The PDK used here is ASAP7 with modified .lib files: the timing, capacitance and power values were changed, while the .lef, .gds and wire RC files are unchanged. All results below are for the modified .lib, and differ from what the original PDK gives.

$ cat config.mk
export PLATFORM = asap7
export DESIGN_NAME = axi_ram_arbiter
export DESIGN_NICKNAME = d
export VERILOG_FILES = /design/src/rtl/axi_ram_arbiter.sv
export SDC_FILE = /design/constraint.sdc
export NUM_CORES = 1
export LEC_CHECK = 0
export BUFFER_PORTS_ARGS = -buffer_cell BUFx2_ASAP7_75t_R
export CAP_MARGIN = 25
export CELL_PAD_IN_SITES_DETAIL_PLACEMENT = 0
export CELL_PAD_IN_SITES_GLOBAL_PLACEMENT = 2
export CORE_ASPECT_RATIO = 1.2
export CORE_MARGIN = 1.5
export CORE_UTILIZATION = 33
export CORNER = TC
export CTS_CLUSTER_DIAMETER = 20
export DETAILED_ROUTE_END_ITERATION = 8
export PLACE_DENSITY = 0.86
export SYNTH_ARGS = -nofsm -noshare
export SYNTH_HDL_FRONTEND = slang
export SYNTH_SLANG_ARGS = --single-unit
export TC_NLDM_LIB_FILES = /design/modified/asap7sc7p5t_AO_RVT_TT_nldm_211120.lib /design/modified/asap7sc7p5t_INVBUF_RVT_TT_nldm_220122.lib /design/modified/asap7sc7p5t_OA_RVT_TT_nldm_211120.lib /design/modified/asap7sc7p5t_SIMPLE_RVT_TT_nldm_211120.lib /design/modified/asap7sc7p5t_SEQ_RVT_TT_nldm_220123.lib
$ cat constraint.sdc
# times in ps, capacitances in fF
create_clock -name clock -period 614 [get_ports clock]
set_input_delay 0 -clock clock [delete_from_list [all_inputs] [get_ports clock]]
set_output_delay 0 -clock clock [all_outputs]
set_load 5 [all_outputs]
$ cat src/rtl/axi_ram_arbiter.sv
// Arbiter sharing one AXI RAM port between instruction fetch (read-only) and the MEM stage (read/write).
// Optional build macro ARB_ROUND_ROBIN_EN: alternate grants on contention instead of fixed MEM-over-IF priority.
module axi_ram_arbiter #(
  parameter int ADDR_W = 32,
  parameter int DATA_W = 64,
  parameter int RD_LAT = 1
) (
  input  logic                clock,
  input  logic                reset,
  input  logic                if_req,
  input  logic [ADDR_W-1:0]   if_addr,
  output logic                if_rvalid,
  output logic [DATA_W-1:0]   if_rdata,
  input  logic                mem_req,
  input  logic                mem_wen,
  input  logic [ADDR_W-1:0]   mem_addr,
  input  logic [DATA_W-1:0]   mem_wdata,
  input  logic [DATA_W/8-1:0] mem_wstrb,
  output logic                mem_rvalid,
  output logic [DATA_W-1:0]   mem_rdata,
  output logic                mem_bdone,
  output logic [ADDR_W-1:0]   ram_araddr,
  output logic                ram_arvalid,
  input  logic                ram_arready,
  input  logic [DATA_W-1:0]   ram_rdata,
  output logic [ADDR_W-1:0]   ram_awaddr,
  output logic                ram_awvalid,
  input  logic                ram_awready,
  output logic [DATA_W-1:0]   ram_wdata,
  output logic [DATA_W/8-1:0] ram_wstrb,
  output logic                ram_wvalid,
  input  logic                ram_wready,
  input  logic                ram_bvalid
);

  // state | meaning
  // IDLE  | no transaction, arbitrate on requests
  // AR    | read address presented, waiting for arready
  // RD    | counting RD_LAT cycles until ram_rdata is valid
  // AW    | write address and data presented, each handshaken independently
  // B     | waiting for the write response
  // RESP  | one-cycle response pulse to the owner
  typedef enum logic [2:0] {
    S_IDLE, S_AR, S_RD, S_AW, S_B, S_RESP
  } state_t;

  localparam int CNT_W = (RD_LAT > 1) ? $clog2(RD_LAT) : 1;

  state_t              state_q, state_d;
  logic                owner_mem_q, owner_mem_d;
  logic [CNT_W-1:0]    cnt_q, cnt_d;
  logic [ADDR_W-1:0]   addr_q, addr_d;
  logic [DATA_W-1:0]   wdata_q, wdata_d;
  logic [DATA_W/8-1:0] wstrb_q, wstrb_d;
  logic                arvalid_q, arvalid_d;
  logic                awvalid_q, awvalid_d;
  logic                wvalid_q, wvalid_d;
  logic [DATA_W-1:0]   if_rdata_q, if_rdata_d;
  logic [DATA_W-1:0]   mem_rdata_q, mem_rdata_d;
  logic                if_rvalid_q, if_rvalid_d;
  logic                mem_rvalid_q, mem_rvalid_d;
  logic                mem_bdone_q, mem_bdone_d;
  logic                grant_mem;
  logic                aw_done, w_done;

  // owner_mem_q keeps the last grantee after completion, so it doubles as the
  // round-robin history; its reset value (IF) lets MEM win the first contention.
`ifdef ARB_ROUND_ROBIN_EN
  assign grant_mem = mem_req && (!if_req || !owner_mem_q);
`else
  assign grant_mem = mem_req;
`endif

  assign aw_done = !awvalid_q || ram_awready;
  assign w_done  = !wvalid_q  || ram_wready;

  always_comb begin
    state_d      = state_q;
    owner_mem_d  = owner_mem_q;
    cnt_d        = cnt_q;
    addr_d       = addr_q;
    wdata_d      = wdata_q;
    wstrb_d      = wstrb_q;
    arvalid_d    = arvalid_q;
    awvalid_d    = awvalid_q;
    wvalid_d     = wvalid_q;
    if_rdata_d   = if_rdata_q;
    mem_rdata_d  = mem_rdata_q;
    if_rvalid_d  = 1'b0;
    mem_rvalid_d = 1'b0;
    mem_bdone_d  = 1'b0;

    case (state_q)
      S_IDLE: begin
        if (grant_mem) begin
          owner_mem_d = 1'b1;
          addr_d      = mem_addr;
          if (mem_wen) begin
            wdata_d   = mem_wdata;
            wstrb_d   = mem_wstrb;
            awvalid_d = 1'b1;
            wvalid_d  = 1'b1;
            state_d   = S_AW;
          end else begin
            arvalid_d = 1'b1;
            state_d   = S_AR;
          end
        end else if (if_req) begin
          owner_mem_d = 1'b0;
          addr_d      = if_addr;
          arvalid_d   = 1'b1;
          state_d     = S_AR;
        end
      end
      S_AR: begin
        if (ram_arready) begin
          arvalid_d = 1'b0;
          cnt_d     = CNT_W'(RD_LAT - 1);
          state_d   = S_RD;
        end
      end
      S_RD: begin
        if (cnt_q == '0) begin
          if (owner_mem_q) begin
            mem_rdata_d  = ram_rdata;
            mem_rvalid_d = 1'b1;
          end else begin
            if_rdata_d  = ram_rdata;
            if_rvalid_d = 1'b1;
          end
          state_d = S_RESP;
        end else begin
          cnt_d = cnt_q - 1'b1;
        end
      end
      S_AW: begin
        if (awvalid_q && ram_awready) awvalid_d = 1'b0;
        if (wvalid_q && ram_wready)   wvalid_d  = 1'b0;
        if (aw_done && w_done)        state_d   = S_B;
      end
      S_B: begin
        if (ram_bvalid) begin
          mem_bdone_d = 1'b1;
          state_d     = S_RESP;
        end
      end
      S_RESP:  state_d = S_IDLE;
      default: state_d = S_IDLE;
    endcase
  end

  always_ff @(posedge clock or posedge reset) begin
    if (reset) begin
      state_q      <= S_IDLE;
      owner_mem_q  <= 1'b0;
      cnt_q        <= '0;
      addr_q       <= '0;
      wdata_q      <= '0;
      wstrb_q      <= '0;
      arvalid_q    <= 1'b0;
      awvalid_q    <= 1'b0;
      wvalid_q     <= 1'b0;
      if_rdata_q   <= '0;
      mem_rdata_q  <= '0;
      if_rvalid_q  <= 1'b0;
      mem_rvalid_q <= 1'b0;
      mem_bdone_q  <= 1'b0;
    end else begin
      state_q      <= state_d;
      owner_mem_q  <= owner_mem_d;
      cnt_q        <= cnt_d;
      addr_q       <= addr_d;
      wdata_q      <= wdata_d;
      wstrb_q      <= wstrb_d;
      arvalid_q    <= arvalid_d;
      awvalid_q    <= awvalid_d;
      wvalid_q     <= wvalid_d;
      if_rdata_q   <= if_rdata_d;
      mem_rdata_q  <= mem_rdata_d;
      if_rvalid_q  <= if_rvalid_d;
      mem_rvalid_q <= mem_rvalid_d;
      mem_bdone_q  <= mem_bdone_d;
    end
  end

  assign if_rvalid   = if_rvalid_q;
  assign if_rdata    = if_rdata_q;
  assign mem_rvalid  = mem_rvalid_q;
  assign mem_rdata   = mem_rdata_q;
  assign mem_bdone   = mem_bdone_q;
  assign ram_araddr  = addr_q;
  assign ram_arvalid = arvalid_q;
  assign ram_awaddr  = addr_q;
  assign ram_awvalid = awvalid_q;
  assign ram_wdata   = wdata_q;
  assign ram_wstrb   = wstrb_q;
  assign ram_wvalid  = wvalid_q;

endmodule
$ cat asap7_excerpts/config.mk
# From asap7/config.mk (excerpt)
# A value set with ?= is a default, which the design's own settings replace.
export DONT_USE_CELLS          = *x1p*_ASAP7* *xp*_ASAP7*
export DONT_USE_CELLS          += SDF* ICG*
export MIN_ROUTING_LAYER       ?= M2
export MIN_CLK_ROUTING_LAYER   ?= M4
export MAX_ROUTING_LAYER       ?= M7
$ cat asap7_excerpts/tech.lef
# From asap7/lef/asap7_tech_1x_201209.lef (excerpt)
LAYER M2
  TYPE ROUTING ;
  DIRECTION HORIZONTAL ;
  WIDTH 0.018 ;
  PITCH 0.045 0.036 ;
END M2
LAYER M3
  TYPE ROUTING ;
  DIRECTION VERTICAL ;
  PITCH 0.036 ;
  WIDTH 0.018 ;
END M3
LAYER M4
  TYPE ROUTING ;
  DIRECTION HORIZONTAL ;
  PITCH 0.048 ;
  WIDTH 0.024 ;
END M4
LAYER M5
  TYPE ROUTING ;
  DIRECTION VERTICAL ;
  PITCH 0.048 ;
  WIDTH 0.024 ;
END M5
LAYER M6
  TYPE ROUTING ;
  DIRECTION HORIZONTAL ;
  PITCH 0.064 ;
  WIDTH 0.032 ;
END M6
LAYER M7
  TYPE ROUTING ;
  DIRECTION VERTICAL ;
  PITCH 0.064 ;
  WIDTH 0.032 ;
  TYPE ROUTING ;
  DIRECTION VERTICAL ;
END M7
# From asap7/lef/asap7sc7p5t_28_R_1x_220121a.lef (excerpt)
SITE asap7sc7p5t
  CLASS CORE ;
  SIZE 0.054 BY 0.270 ;
END asap7sc7p5t
$ cat asap7_excerpts/setRC.tcl
# From asap7/setRC.tcl (excerpt)
# kohm/um and fF/um, for estimates until the routed wires are extracted.
set_layer_rc -layer M2 -resistance 4.62311E-02 -capacitance 1.84542E-01
set_layer_rc -layer M3 -resistance 3.63251E-02 -capacitance 1.53955E-01
set_layer_rc -layer M4 -resistance 2.03083E-02 -capacitance 1.89434E-01
set_layer_rc -layer M5 -resistance 1.93005E-02 -capacitance 1.71593E-01
set_layer_rc -layer M6 -resistance 1.18619E-02 -capacitance 1.76146E-01
set_layer_rc -layer M7 -resistance 1.25311E-02 -capacitance 1.47030E-01
set_wire_rc -signal -resistance 3.23151E-02 -capacitance 1.73323E-01
set_wire_rc -clock -resistance 5.13971E-02 -capacitance 1.44549E-01
$ cat asap7_excerpts/modified/cells.lib
/* modified .lib: these are not the original PDK's values */
/* Excerpt of the modified library that the flow read. Cells: for some kinds of gate, the type with
   the most total area after synthesis of run 1. It also covers part of the worst setup path after
   synthesis of run 1. Delay tables are given for some arcs of that path, cut to the rows and
   columns near its slews and loads. Of an arc's conditions, only those that set its delay on the
   path are kept. The other tables are samples, cut to their first index points. Units and nominal
   conditions, the same in each file, are given once. Everything else is left out. */
/* /design/modified/asap7sc7p5t_AO_RVT_TT_nldm_211120.lib (modified) */
library (asap7sc7p5t_AO_RVT_TT_nldm_211120) {
  delay_model : table_lookup;
  capacitive_load_unit (1,ff);
  leakage_power_unit : "1pW";
  time_unit : "1ps";
  voltage_unit : "1V";
  nom_voltage : 0.7;
  lu_table_template (delay_template_7x7_x1) {
    variable_1 : input_net_transition;
    variable_2 : total_output_net_capacitance;
  }
  cell (AO21x1_ASAP7_75t_R) {
    area : 0.08748;
    leakage_power () {
      value : 161.373;
    }
    pin (Y) {
      direction : output;
      function : "(A1 * A2) + (B)";
      timing () {
        related_pin : "A1";
        timing_sense : positive_unate;
        timing_type : combinational;
        cell_rise (delay_template_7x7_x1) {
          index_1 ("5, 10, 20");
          index_2 ("0.72, 1.44");
          values ( \
            "12.4531, 14.8973", \
            "13.2806, 15.7236", \
            "14.8005, 17.2461" \
          );
        }
      }
    }
    pin (A1) {
      direction : input;
      capacitance : 0.361416;
    }
    pin (A2) {
      direction : input;
      capacitance : 0.370513;
    }
    pin (B) {
      direction : input;
      capacitance : 0.370979;
    }
  }
}
/* /design/modified/asap7sc7p5t_INVBUF_RVT_TT_nldm_220122.lib (modified) */
library (asap7sc7p5t_INVBUF_RVT_TT_nldm_211120) {
  lu_table_template (delay_template_7x7_x1) {
    variable_1 : input_net_transition;
    variable_2 : total_output_net_capacitance;
  }
  power_lut_template (power_template_7x7_x1) {
    variable_1 : input_transition_time;
    variable_2 : total_output_net_capacitance;
  }
  cell (BUFx2_ASAP7_75t_R) {
    area : 0.0729;
    leakage_power () {
      value : 304.23;
    }
    pin (Y) {
      direction : output;
      function : "A";
      timing () {
        related_pin : "A";
        timing_sense : positive_unate;
        timing_type : combinational;
        cell_rise (delay_template_7x7_x1) {
          index_1 ("10, 20");
          index_2 ("2.88, 5.76, 11.52");
          values ( \
            "13.7784, 17.5962, 24.7308", \
            "15.8193, 19.5518, 26.6847" \
          );
        }
      }
      internal_power () {
        related_pin : "A";
        rise_power (power_template_7x7_x1) {
          index_1 ("5, 10");
          index_2 ("1.44, 2.88");
          values ( \
            "0.14251, 0.149325", \
            "0.139521, 0.145771" \
          );
        }
      }
    }
    pin (A) {
      direction : input;
      capacitance : 0.480851;
    }
  }
  cell (BUFx3_ASAP7_75t_R) {
    area : 0.08748;
    pin (Y) {
      direction : output;
      function : "A";
      timing () {
        related_pin : "A";
        timing_sense : positive_unate;
        timing_type : combinational;
        cell_rise (delay_template_7x7_x1) {
          index_1 ("20, 40");
          index_2 ("2.88, 5.76");
          values ( \
            "14.1178, 16.7158", \
            "17.4028, 20.0443" \
          );
        }
      }
    }
    pin (A) {
      direction : input;
      capacitance : 0.566631;
    }
  }
  cell (BUFx6f_ASAP7_75t_R) {
    area : 0.1458;
    pin (Y) {
      direction : output;
      function : "A";
      timing () {
        related_pin : "A";
        timing_sense : positive_unate;
        timing_type : combinational;
        cell_rise (delay_template_7x7_x1) {
          index_1 ("5, 10");
          index_2 ("2.88, 5.76");
          values ( \
            "9.10712, 10.6084", \
            "10.1803, 11.6786" \
          );
        }
      }
    }
    pin (A) {
      direction : input;
      capacitance : 1.08258;
    }
  }
  cell (INVx1_ASAP7_75t_R) {
    area : 0.04374;
    leakage_power () {
      value : 114.084;
    }
    pin (Y) {
      direction : output;
      function : "!A";
      timing () {
        related_pin : "A";
        timing_sense : negative_unate;
        timing_type : combinational;
        cell_rise (delay_template_7x7_x1) {
          index_1 ("5, 10, 20");
          index_2 ("0.72, 1.44");
          values ( \
            "6.35458, 9.05395", \
            "8.00341, 10.6866", \
            "10.6657, 14.0471" \
          );
        }
      }
    }
    pin (A) {
      direction : input;
      capacitance : 0.595131;
    }
  }
}
/* /design/modified/asap7sc7p5t_OA_RVT_TT_nldm_211120.lib (modified) */
library (asap7sc7p5t_OA_RVT_TT_nldm_211120) {
  lu_table_template (delay_template_7x7_x1) {
    variable_1 : input_net_transition;
    variable_2 : total_output_net_capacitance;
  }
  power_lut_template (power_template_7x7_x1) {
    variable_1 : input_transition_time;
    variable_2 : total_output_net_capacitance;
  }
  cell (OA21x2_ASAP7_75t_R) {
    area : 0.10206;
    leakage_power () {
      value : 286.293;
    }
    pin (Y) {
      direction : output;
      function : "(A1 * B) + (A2 * B)";
      timing () {
        related_pin : "B";
        timing_sense : positive_unate;
        timing_type : combinational;
        when : "(A1 * !A2)";
        cell_rise (delay_template_7x7_x1) {
          index_1 ("5, 10, 20");
          index_2 ("1.44, 2.88, 5.76");
          values ( \
            "13.7295, 16.0464, 20.0653", \
            "14.4545, 16.7703, 20.7979", \
            "15.8964, 18.2086, 22.2289" \
          );
        }
      }
      internal_power () {
        related_pin : "B";
        when : "(!A1 * A2)";
        rise_power (power_template_7x7_x1) {
          index_1 ("5, 10");
          index_2 ("1.44, 2.88, 5.76");
          values ( \
            "0.156185, 0.163733, 0.17139", \
            "0.152855, 0.160175, 0.168029" \
          );
        }
      }
    }
    pin (A1) {
      direction : input;
      capacitance : 0.42156;
    }
    pin (A2) {
      direction : input;
      capacitance : 0.444517;
    }
    pin (B) {
      direction : input;
      capacitance : 0.435217;
    }
  }
}
/* /design/modified/asap7sc7p5t_SIMPLE_RVT_TT_nldm_211120.lib (modified) */
library (asap7sc7p5t_SIMPLE_RVT_TT_nldm_211120) {
  lu_table_template (delay_template_7x7_x1) {
    variable_1 : input_net_transition;
    variable_2 : total_output_net_capacitance;
  }
  cell (AND2x2_ASAP7_75t_R) {
    area : 0.08748;
    leakage_power () {
      value : 205.207;
    }
    pin (Y) {
      direction : output;
      function : "(A * B)";
    }
    pin (A) {
      direction : input;
      capacitance : 0.463993;
    }
    pin (B) {
      direction : input;
      capacitance : 0.505269;
    }
  }
  cell (AND5x2_ASAP7_75t_R) {
    area : 0.2916;
    pin (Y) {
      direction : output;
      function : "(A * B * C * D * E)";
      timing () {
        related_pin : "B";
        timing_sense : positive_unate;
        timing_type : combinational;
        cell_rise (delay_template_7x7_x1) {
          index_1 ("10, 20");
          index_2 ("5.76, 11.52, 23.04");
          values ( \
            "29.5235, 37.9225, 53.1259", \
            "31.0428, 39.4431, 54.6522" \
          );
        }
      }
    }
    pin (A) {
      direction : input;
      capacitance : 0.957518;
    }
    pin (B) {
      direction : input;
      capacitance : 0.911012;
    }
    pin (C) {
      direction : input;
      capacitance : 0.938705;
    }
    pin (D) {
      direction : input;
      capacitance : 0.909713;
    }
    pin (E) {
      direction : input;
      capacitance : 0.897537;
    }
  }
  cell (NAND2x1_ASAP7_75t_R) {
    area : 0.08748;
    leakage_power () {
      value : 148.714;
    }
    pin (Y) {
      direction : output;
      function : "(!A) + (!B)";
      timing () {
        related_pin : "A";
        timing_sense : negative_unate;
        timing_type : combinational;
        cell_rise (delay_template_7x7_x1) {
          index_1 ("5, 10, 20");
          index_2 ("0.72, 1.44, 2.88");
          values ( \
            "7.99037, 10.2728, 14.7246", \
            "9.31123, 11.6686, 16.1055", \
            "12.128, 14.441, 18.9328" \
          );
        }
      }
    }
    pin (A) {
      direction : input;
      capacitance : 0.693128;
    }
    pin (B) {
      direction : input;
      capacitance : 0.693232;
    }
  }
  cell (NOR2x1_ASAP7_75t_R) {
    area : 0.08748;
    leakage_power () {
      value : 116.529;
    }
    pin (Y) {
      direction : output;
      function : "(!A * !B)";
      timing () {
        related_pin : "A";
        timing_sense : negative_unate;
        timing_type : combinational;
        cell_rise (delay_template_7x7_x1) {
          index_1 ("5, 10");
          index_2 ("0.72, 1.44, 2.88");
          values ( \
            "8.16661, 10.6354, 15.4988", \
            "9.48967, 11.9779, 16.8667" \
          );
        }
      }
    }
    pin (A) {
      direction : input;
      capacitance : 0.75102;
    }
    pin (B) {
      direction : input;
      capacitance : 0.762885;
    }
  }
  cell (OR2x2_ASAP7_75t_R) {
    area : 0.08748;
    pin (Y) {
      direction : output;
      function : "(A) + (B)";
      timing () {
        related_pin : "B";
        timing_sense : positive_unate;
        timing_type : combinational;
        cell_rise (delay_template_7x7_x1) {
          index_1 ("10, 20");
          index_2 ("1.44, 2.88");
          values ( \
            "16.2531, 19.122", \
            "19.0338, 21.8273" \
          );
        }
      }
    }
    pin (A) {
      direction : input;
      capacitance : 0.3395;
    }
    pin (B) {
      direction : input;
      capacitance : 0.348912;
    }
  }
  cell (OR4x1_ASAP7_75t_R) {
    area : 0.10206;
    leakage_power () {
      value : 133.24;
    }
    pin (Y) {
      direction : output;
      function : "(A) + (B) + (C) + (D)";
    }
    pin (A) {
      direction : input;
      capacitance : 0.399437;
    }
    pin (B) {
      direction : input;
      capacitance : 0.369743;
    }
    pin (C) {
      direction : input;
      capacitance : 0.367011;
    }
    pin (D) {
      direction : input;
      capacitance : 0.380045;
    }
  }
  cell (TIEHIx1_ASAP7_75t_R) {
    area : 0.04374;
    leakage_power () {
      value : 1.2451;
    }
    pin (H) {
      direction : output;
      function : "1";
    }
  }
}
/* /design/modified/asap7sc7p5t_SEQ_RVT_TT_nldm_220123.lib (modified) */
library (asap7sc7p5t_SEQ_RVT_TT_nldm_220123) {
  lu_table_template (delay_template_7x7) {
    variable_1 : input_net_transition;
    variable_2 : total_output_net_capacitance;
  }
  power_lut_template (passive_power_template_7x1) {
    variable_1 : input_transition_time;
  }
  cell (DFFASRHQNx1_ASAP7_75t_R) {
    area : 0.37908;
    leakage_power () {
      value : 522.285;
    }
    pin (QN) {
      direction : output;
      function : "IQN";
      timing () {
        related_pin : "CLK";
        timing_sense : non_unate;
        timing_type : rising_edge;
        cell_rise (delay_template_7x7) {
          index_1 ("5, 10");
          index_2 ("1.44, 2.88, 5.76");
          values ( \
            "36.7072, 42.251, 51.4207", \
            "37.8271, 43.3748, 52.545" \
          );
        }
      }
    }
    pin (CLK) {
      direction : input;
      capacitance : 0.36569;
      internal_power () {
        when : "(!D * !RESETN * !SETN * !QN)";
        rise_power (passive_power_template_7x1) {
          index_1 ("5, 10, 20");
          values ( \
            "0.18958, 0.187517, 0.184052" \
          );
        }
      }
    }
    pin (D) {
      direction : input;
      capacitance : 0.443726;
    }
    pin (RESETN) {
      direction : input;
      capacitance : 0.584434;
    }
    pin (SETN) {
      direction : input;
      capacitance : 0.852766;
    }
    ff (IQN,IQNN) {
      clear : "!SETN";
      clocked_on : "CLK";
      next_state : "!D";
      preset : "!RESETN";
    }
  }
}
(results with the modified .lib)
## The excerpt's cells in the synthesized netlist of run 1

Instances and area:

| library cell | number | total area (sq um) |
|---|---|---|
| DFFASRHQNx1 | 242 | 91.737 |
| OA21x2 | 235 | 23.984 |
| BUFx2 | 261 | 19.027 |
| OR4x1 | 131 | 13.370 |
| INVx1 | 245 | 10.716 |
| BUFx6f | 70 | 10.206 |
| OR2x2 | 73 | 6.386 |
| AO21x1 | 66 | 5.774 |
| AND2x2 | 36 | 3.149 |
| BUFx3 | 28 | 2.449 |
| AND5x2 | 1 | 0.292 |
| NAND2x1 | 2 | 0.175 |
| NOR2x1 | 2 | 0.175 |
| TIEHIx1 | 1 | 0.044 |
| other types (10) | 17 | 1.983 |
| all cells | 1410 | 189.467 |

## Cell delays on the worst setup path before layout of run 1

OpenSTA, ideal clock, no wires.

| start of the path | value |
|---|---|
| path kind | register to register |
| clock arrival at the launching flip-flop | 0.0 ps |

Arcs:

| library cell | arc | edge in and out | slew at the input (ps) | load capacitance (fF) | arc delay (ps) | output arrival (ps) |
|---|---|---|---|---|---|---|
| DFFASRHQNx1 | CLK to QN | rise to rise | 0.0 | 2.61 | 40.1 | 40.1 |
| BUFx3 | A to Y | rise to rise | 23.9 | 5.74 | 17.4 | 57.4 |
| AND5x2 | B to Y | rise to rise | 13.1 | 4.50 | 28.2 | 85.6 |
| BUFx2 | A to Y | rise to rise | 19.0 | 3.49 | 16.4 | 102.0 |
| OR2x2 | B to Y | rise to rise | 12.0 | 0.44 | 14.8 | 116.8 |
| OA21x2 | B to Y | rise to rise | 6.7 | 1.08 | 13.4 | 130.2 |
| BUFx6f | A to Y | rise to rise | 6.8 | 0.44 | 8.2 | 138.4 |

| end of the path | value |
|---|---|
| data arrival time | 138.4 ps |
| data required time | 602.4 ps |
| path slack | 463.9 ps |

(results with the modified .lib)
==> out/results.ini, run 1 <==
[outcome]
outcome = completed

[pwr]
internal_power_mw = 1.43
swShare = 0.464
p_leak_nw = 380
clkPwrFrac = 0.108
ir_drop_uv = 4650
powerDensity_nw_per_um2 = 10100
power_frac_comb = 0.640
p_seq_frac = 0.252
power.total_mw = 2.67
power_switching_mw = 1.24

[floorplanning]
num_io_pins = 479
start_util = 0.335
rows = 96
coreArea_um2 = 565
die_area_um2 = 727
die_y_um = 29.2
fp.dieW_um = 24.9

[synthesis]
synth_cell_types = 24
ys_warn_count = 1
synth_top_area_cell = DFFASRHQNx1
yosys.area.top_type_share = 0.484
syn-instance-count = 1410
syn_area_um2 = 189
ys_ff_latch = 242
ys_seq_area_frac = 0.484
synth_area_leaders = DFFASRHQNx1, OA21x2, BUFx2
avgSynthCellArea_um2 = 0.134

[cts]
cts_root_buf = BUFx8
cts_tree = built
cts_max_level = 1
numCtsBuffers = 15
cts.repair.resized = 0
path_clk_slew_ps = 11
cts.path.max_buffers = 3
clock_sink_count = 242
clock_latency_ps = 49

[critical_path]
cp.required_ps = 649
r2r_start = state_q[2]
r2r_end = mem_rdata[29]
cp_num_buf_inv = 2
crit_type = register to register
cp_num_cells = 5
cp-start-kind = register
cp_slowest_stage_delay_ps = 88
crit_path_end = mem_rdata[29]
crit_fanout = 88
arrival_ps = 330
critPathTopFamily = simple AND/OR/NAND/NOR gates
cp-end-kind = register
path_cells = NAND2x2, BUFx3, OR4x1, BUFx2, OA21x2
cp_slowest_cell = NAND2x2
reg2reg_slack_ps = 319
critPathLaunch = state_q[2]
rr_worst_depth = 5

[drt]
vias = 16500
avgRoutedWirePerCell_um = 2.17
via_per_inst = 6.16
drtAntennaViolNets = 0
drt-pass1-iter-count = 4
drtIter0Drc = 219
post-route-drc-count = 0
wl_m4_um = 747
wl_m2_um = 2010
wl_m3_um = 2770
detail_route.wirelength_um = 5820

[sta]
tns_ps = 0
setup_viol = 0
finalWorstSetupSlack_ps = 319
worstMarginPinSlew_ps = 305
rsz0062_at_grt = no
maxSlewViolCount = 0
clock_skew_ps = 4.34
hold_viol = 0
holdWs_ps = 0.676
min_period_ps = 295
slew_headroom = 0.0470
min_period_over_period = 0.480
max_freq_ghz = 3.39

[place]
io_buffers = 478
place_congestion = 0.580
pre_cts_slack_ps = 296
post-place-cells = 1970
hpwl_um = 3700
place_area_um2 = 210

[grt]
grt_overflow = 0
grtUsageTotal = 0.0866
grt_pass1_wl_um = 8080
grt_max_degree = 139
grt_pass1_vias = 14200

[job]
drv_cap = 0

[cells_and_area]
nNetsFinal = 2689
final_cells = 2678
final_area_um2 = 265
drive_gt1_frac = 0.621
area_growth_pct = 39.8
fin_util = 0.468
diodes = 0

[worst_hold_path]
hp-class = input port to register

-- worst register-to-register path, delay by kind of cell, from the launching register on --
family,cells,stage delay (ps)
and+or+nand+nor,2,122
AOI/OAI and AO/OA,1,12
DFF,1,61
buffers and inverters,2,86
-- metal layers --
metal  vias to the layer above  GRT usage  share of wire
M1                        6116          -              -
M2                        8837      0.186           0.34
M3                        1254      0.169           0.48
M4                         272     0.0416           0.13
M5                           4     0.0301          0.051
M6                           2          0              0
M7                           -          0        0.00069
-- cells in the mapped netlist (all sizes together) --
cell,count
AND2,36
AND3,3
AND4,4
AND5,1
AO21,66
AOI21,2
AOI211,1
AOI22,2
BUF,359
DFFASRHQN,242
INV,246
NAND2,3
NOR2,2
OA21,235
OA211,1
OAI21,1
OAI22,1
OR2,73
OR4,131
TIEHI,1
-- cell families after synthesis --
kind of cell	count (synthesis)	synth area share
simple gates	253	0.129
flops	242	0.484
other cells	1	0.000231
buf+inv	605	0.224
compound gates	309	0.163
-- power groups by stage --
stage / Combinational, mW / Sequential (mW) / Clock, mW
after floorplan: 1.52 / 0.667 / 0
after global placement: 1.52 / 0.674 / 0
after detailed placement: 1.53 / 0.675 / 0
after CTS: 1.67 / 0.672 / 0.292
after global routing: 1.78 / 0.683 / 0.305
final: 1.71 / 0.672 / 0.287
-- final cells by class --
| type | count | area (µm²) |
|---|---|---|
| inverter | 246 | 10.9 |
| fill | 2742 | 301 |
| timing repair buffer | 1171 | 85.6 |
| clock buffer | 19 | 5.00 |
| multi-input combinational | 562 | 55.2 |
| sequential | 242 | 91.7 |
| tap | 192 | 5.60 |
| tie | 242 | 10.6 |
| clock inverter | 4 | 0.321 |
-- worst min-delay path by stage --
stage / from / endpoint / slack, ps / cells past startpoint
finish: ram_rdata[3] / mem_rdata[3] / 0.7 / 5
global route: ram_rdata[3] / mem_rdata[3] / -0.6 / 5
CTS: ram_rdata[53] / mem_rdata[53] / -23 / 3
floorplan: ram_awready / ram_awvalid / -2 / 1
global placement: ram_awready / ram_awvalid / 10 / 2
detailed placement: ram_awready / ram_awvalid / 10 / 2
-- cell usage in the layout, fill, tap and decap left out --
cell type / n
NAND2x1: 2
AND3x1: 3
INVx1: 243
OAI22x1: 1
OAI21x1: 1
INVx2: 1
BUFx6f: 2
AND5x2: 1
DFFASRHQNx1: 242
BUFx2: 1164
BUFx3: 6
OR2x2: 73
NAND2x2: 1
BUFx16f: 12
INVx5: 1
OR4x1: 131
AO21x1: 66
INVx4: 2
OA211x2: 1
AND2x2: 36
INVx3: 3
AND4x1: 4
BUFx8: 5
OA21x2: 235
NOR2x1: 2
TIEHIx1: 242
AOI211x1: 1
BUFx10: 1
AOI21x1: 2
AOI22x1: 2
-- registers in the layout, summed over array words and instances, names as in the netlist --
signal	count
ram_wstrb	8
mem_rvalid	1
if_rdata	64
state_q	3
mem_rdata	64
mem_bdone	1
ram_arvalid	1
owner_mem_q	1
ram_wvalid	1
ram_awvalid	1
ram_wdata	64
ram_araddr	32
if_rvalid	1
-- timing repair --
item	4_1_cts	5_1_grt
hold buffers	399	286
hold endpoints to repair	292	188
setup buffers	0	0
No activity file was read; power rests on OpenSTA's default activity.
==> inputs of run 2 (changes only) <==
CORE_UTILIZATION = 30   (was 33)
PLACE_DENSITY = 0.82   (was 0.86)
clock period = 260 ps   (was 614 ps; I/O delays follow)
(results with the modified .lib)
==> out/results.ini, run 2 (synthesized netlist as in run 1, its figures left out) <==
[drt]
drt-pass1-iter-count = 4  ; unchanged
wl_m2_um = 2130  ; +6.3%
via_per_inst = 6.16  ; about the same
avgRoutedWirePerCell_um = 2.17  ; -0.39%
post-route-drc-count = 0  ; unchanged
wl_m3_um = 2720  ; -1.7%
wl_m4_um = 814  ; +9.0%
detail_route.wirelength_um = 5870  ; +0.72%
vias = 16700  ; +1.1%
drtIter0Drc = 240  ; +9.6%
drtAntennaViolNets = 0  ; unchanged

[sta]
min_period_ps = 212  ; -82.3 ps
hold_viol = 0  ; unchanged
max_freq_ghz = 4.71  ; +39%
finalWorstSetupSlack_ps = 47.5  ; -272 ps
setup_viol = 0  ; unchanged
slew_headroom = 0.491  ; +0.444
maxSlewViolCount = 0  ; unchanged
clock_skew_ps = 4.65  ; +0.308 ps
holdWs_ps = 1.01  ; +0.335 ps
min_period_over_period = 0.817  ; +0.337
worstMarginPinSlew_ps = 163  ; -142 ps
tns_ps = 0  ; unchanged
rsz0062_at_grt = no

[cells_and_area]
seqCellArea_um2 = 91.7  ; unchanged
multi_input_area_um2 = 55.2  ; unchanged
diodes = 0  ; unchanged
nNetsFinal = 2709  ; +0.74%
layout_commonest_cell = BUFx2
final_cell_mix = BUFx2, INVx1, DFFASRHQNx1, TIEHIx1, OA21x2
drive_gt1_frac = 0.624  ; +0.00302
num-fill-cells = 3006  ; +9.6%
area_growth_pct = 41.1
final_area_um2 = 267  ; +0.91%

[critical_path]
cp_num_buf_inv = 2  ; unchanged
reg2reg_slack_ps = 48  ; -272 ps
cp-start-kind = register
crit_type = register to register
cp.required_ps = 295  ; -355 ps
crit_fanout = 62  ; -30%
cp-end-kind = register
path_cells = AND5x2, BUFx6f, OR2x2, OA21x2, BUFx2
cp_slowest_cell = DFFASRHQNx1
cp_slowest_stage_delay_ps = 61  ; -27 ps
critPathTopFamily = simple AND/OR/NAND/NOR gates
arrival_ps = 247  ; -83 ps

[place]
hpwl_um = 3940  ; +6.4%
place_area_um2 = 212  ; +1.1%
place_congestion = 0.570  ; -1.6%
io_buffers = 478  ; unchanged
pre_cts_slack_ps = 72.7  ; -223 ps

[cts]
numCtsBuffers = 15  ; unchanged
clock_sink_count = 242  ; unchanged
cts.path.max_buffers = 3  ; unchanged
cts_root_buf = BUFx8
clock_latency_ps = 49  ; about the same
cts_max_level = 1  ; unchanged
path_clk_slew_ps = 10  ; about the same
cts_setup_buffers = 0  ; unchanged
cts_tree = built

[floorplanning]
num_io_pins = 479  ; unchanged
coreArea_um2 = 624  ; +10%
die_area_um2 = 792  ; +8.9%
rows = 101  ; +5.2%
die_y_um = 30.5  ; +4.4%
start_util = 0.303  ; -0.0316
fp.dieW_um = 25.9  ; +4.3%

[grt]
grt_overflow = 0  ; unchanged
grt_pass1_vias = 14200  ; -0.40%
grt_pass1_wl_um = 8270  ; +2.4%
grt_max_degree = 69  ; -50%
grtUsageTotal = 0.0815  ; -0.00510

[worst_hold_path]
hp-class = input port to register

[pwr]
p_leak_nw = 387  ; +2.0%
powerDensity_nw_per_um2 = 23700  ; +130%
ir_drop_uv = 6610  ; +42%

[outcome]
outcome = completed

[job]
drv_cap = 0  ; unchanged

==> run 2: changes by cell type in the layout (fill, tap and decap cells not counted) <==
cell	before	now
BUFx10	1	3
BUFx2	1164	1166
INVx4	2	1
BUFx8	5	3
BUFx3	6	18
INVx3	3	4
BUFx6f	2	8
==> run 2: timing repair <==
item                                   in CTS  in global routing
hold buffers                              405                282
resized for setup                           0                  0
endpoints found under the hold margin     295                187
==> run 2: worst paths after layout <==
path	end	cells past startpoint	startpoint
worst max-delay path	ram_wdata[23]	5	state_q[0]
worst min-delay path	mem_rdata[25]	5	ram_rdata[25]
worst max register to register	ram_wdata[23]	5	state_q[0]
worst min register to register	ram_arvalid	1	ram_arvalid
max in group asynchronous	mem_rdata[13]	6	reset
min in group asynchronous	ram_araddr[14]	5	reset
==> run 2: per-stage QoR <==
| step | util | cells | total power, mW |
|---|---|---|---|
| global placement | 0.339 | 1998 | 5.21 |
| detailed placement | 0.339 | 1998 | 5.22 |
| global route | 0.428 | 2708 | 6.58 |
| finish | 0.428 | 2708 | 6.32 |
| CTS | 0.395 | 2426 | 6.26 |
| floorplan | - | 1651 | 5.16 |
==> run 2: power by group <==
| group | switching (mW) | internal (mW) |
|---|---|---|
| Clock | 0.341 | 0.341 |
| Sequential | 0.173 | 1.41 |
| Combinational | 2.41 | 1.65 |
| Total | 2.92 | 3.40 |
==> run 2: layer usage <==
metal,track usage,up-vias
M4,0.0408,216
M6,0,0
M3,0.160,1367
M1,-,6156
M7,0,-
M2,0.182,8929
M5,0.0170,4
==> run 2: layout make-up <==
cell class,instances,area share
repair buffers,1191,0.328
clock buffers,19,0.0189
multi-input cells,562,0.207
well taps,202,0.0220
clock inverters,4,0.00109
tie cells,242,0.0396
flip-flops and latches,242,0.343
inverters,246,0.0407
==> run 2: worst register-to-register path, stage by stage (launching register included) <==
cell and delay [ps]:
DFFASRHQNx1 61, AND5x2 42, BUFx6f 24, OR2x2 47, OA21x2 13, BUFx2 10
==> inputs of run 3 (changes only) <==
clock period = 195 ps   (was 260 ps; I/O delays follow)
(results with the modified .lib)
==> out/results.ini, run 3 (synthesized netlist as in run 1, its figures left out) <==
[cells_and_area]
nNetsFinal = 2733  ; +0.89%
layout_commonest_cell = BUFx2
final_cell_mix = BUFx2, INVx1, DFFASRHQNx1, TIEHIx1, OA21x2
area_growth_pct = 43.0
final_cells = 2736  ; +1.0%
final_area_um2 = 271  ; +1.3%
drive_gt1_frac = 0.628  ; +0.00415
diodes = 0  ; unchanged
num-fill-cells = 3003  ; -0.10%

[floorplanning]
start_util = 0.303  ; unchanged
num_io_pins = 479  ; unchanged
fp.dieW_um = 25.9  ; unchanged
coreArea_um2 = 624  ; unchanged
die_y_um = 30.5  ; unchanged
rows = 101  ; unchanged
die_area_um2 = 792  ; unchanged

[critical_path]
r2r_end = if_rdata[50]
r2r_start = state_q[1]
reg2reg_slack_ps = 5  ; -42 ps
crit_type = register to register
cp_slowest_stage_delay_ps = 52  ; -9 ps
path_cells = BUFx6f, BUFx6f, OR4x1, BUFx2, OA21x2
rr_worst_depth = 5  ; unchanged
arrival_ps = 233  ; -14 ps
crit_path_end = if_rdata[50]
crit_fanout = 65  ; +4.8%
cp.required_ps = 239  ; -56 ps
cp_slowest_cell = DFFASRHQNx1
cp-end-kind = register
critPathLaunch = state_q[1]
cp-start-kind = register
critPathMostFrequentCell = BUFx6f

[pwr]
swShare = 0.459  ; -0.00335
ir_drop_uv = 11100  ; +67%
power_switching_mw = 3.94  ; +35%
clkPwrFrac = 0.119  ; +0.011
powerDensity_nw_per_um2 = 31700  ; +34%
power_frac_comb = 0.635  ; -0.006
p_seq_frac = 0.247  ; -0.004
internal_power_mw = 4.64  ; +36%
p_leak_nw = 400  ; +3.1%

[sta]
maxSlewViolCount = 0  ; unchanged
holdWs_ps = 1.18  ; +0.169 ps
max_freq_ghz = 5.27  ; +12%
hold_viol = 0  ; unchanged
rsz0062_at_grt = no
clock_skew_ps = 3.00  ; -1.65 ps
worstMarginPinSlew_ps = 84.0  ; -79.0 ps
slew_headroom = 0.738  ; +0.247
min_period_ps = 190  ; -22.8 ps
tns_ps = 0  ; unchanged
setup_viol = 0  ; unchanged
min_period_over_period = 0.973  ; +0.155

[grt]
grt_pass1_wl_um = 8330  ; +0.75%
grt_max_degree = 66  ; -4.3%
grt_overflow = 0  ; unchanged
grtUsageTotal = 0.0820  ; +0.000533
grt_pass1_vias = 14500  ; +2.2%

[worst_hold_path]
hold_depth = 5  ; unchanged
hp-class = input port to register

[place]
io_buffers = 478  ; unchanged
place_congestion = 0.570  ; about the same
post-place-cells = 2013  ; +0.75%
hpwl_um = 4020  ; +2.0%
place_area_um2 = 214  ; +0.81%

[cts]
clock_sink_count = 242  ; unchanged
cts_max_level = 1  ; unchanged
numCtsBuffers = 16  ; +1
cts-hold-fix-buffers = 410  ; +1.2%
cts_root_buf = BUFx8
cts.repair.resized = 0  ; unchanged
cts.path.max_buffers = 3  ; unchanged
path_clk_slew_ps = 10  ; about the same
cts_tree = built
cts_setup_buffers = 0  ; unchanged
clock_latency_ps = 49  ; about the same

[drt]
drtAntennaViolNets = 0  ; unchanged
vias = 16600  ; -0.48%
avgRoutedWirePerCell_um = 2.17  ; +0.19%
drt-pass1-iter-count = 4  ; unchanged
detail_route.wirelength_um = 5940  ; +1.2%
via_per_inst = 6.06  ; -1.5%
post-route-drc-count = 0  ; unchanged
drtIter0Drc = 267  ; +11%

[job]
drv_cap = 0  ; unchanged

[outcome]
outcome = completed

-- run 3: cell types whose count changed in the layout (fill, tap and decap cells not counted), moves of 2 or more --
cell,delta
INVx5,+2
BUFx3,+8
BUFx16f,+2
BUFx6f,+7
BUFx2,+7
BUFx8,+2
-- run 3: layout make-up --
cell class,count,area (µm²),share of cell area
timing repair buffer,1214,90.0,0.332
clock buffer,21,5.77,0.0213
multi-input combinational,562,55.2,0.204
tap,202,5.89,0.0217
sequential,242,91.7,0.339
clock inverter,7,0.816,0.00301
tie,242,10.6,0.0391
inverter,246,10.9,0.0402
-- run 3: how the worst min path moves through the flow --
stage	from	to	slack, ps
global route	ram_rdata[26]	mem_rdata[26]	-0.01
detailed placement	ram_awready	ram_awvalid	10
finish	ram_rdata[26]	mem_rdata[26]	1
global placement	ram_awready	ram_awvalid	10
floorplan	ram_awready	ram_awvalid	-2
CTS	ram_rdata[30]	mem_rdata[30]	-23
-- run 3: power by group through the flow --
stage               Clock, mW  Combinational [mW]  Sequential (mW)
floorplan                   0                4.79             2.09
global placement            0                4.87             2.12
detailed placement          0                4.89             2.13
CTS                      1.04                5.35             2.12
global route             1.08                5.70             2.15
finish                   1.02                5.44             2.12
-- run 3: metrics by stage --
stage | total power, mW | util | worst slack, ps
4_1_cts | 8.51 | 0.401 | 18.3
5_1_grt | 8.92 | 0.434 | 2.37
2_1_floorplan | 6.88 | - | 37.5
6_report | 8.58 | 0.434 | 5.32
3_3_place_gp | 6.99 | 0.342 | 27.2
3_5_place_dp | 7.02 | 0.342 | 25.0
-- run 3: metal layers --
layer / vias to the layer above / routed length, µm / GRT usage
M7: - / 0 / 0
M6: 0 / 0 / 0
M5: 0 / 307 / 0.0259
M4: 261 / 750 / 0.0347
M3: 1252 / 2800 / 0.162
M2: 8871 / 2080 / 0.180
M1: 6208 / - / -
-- run 3: worst max-delay path: cells and delay by family (launching register included) --
kind	cells	cell delay, ps
buffers and inverters	3	52
and+or+nand+nor	1	38
AOI/OAI and AO/OA	1	9
DFF	1	52
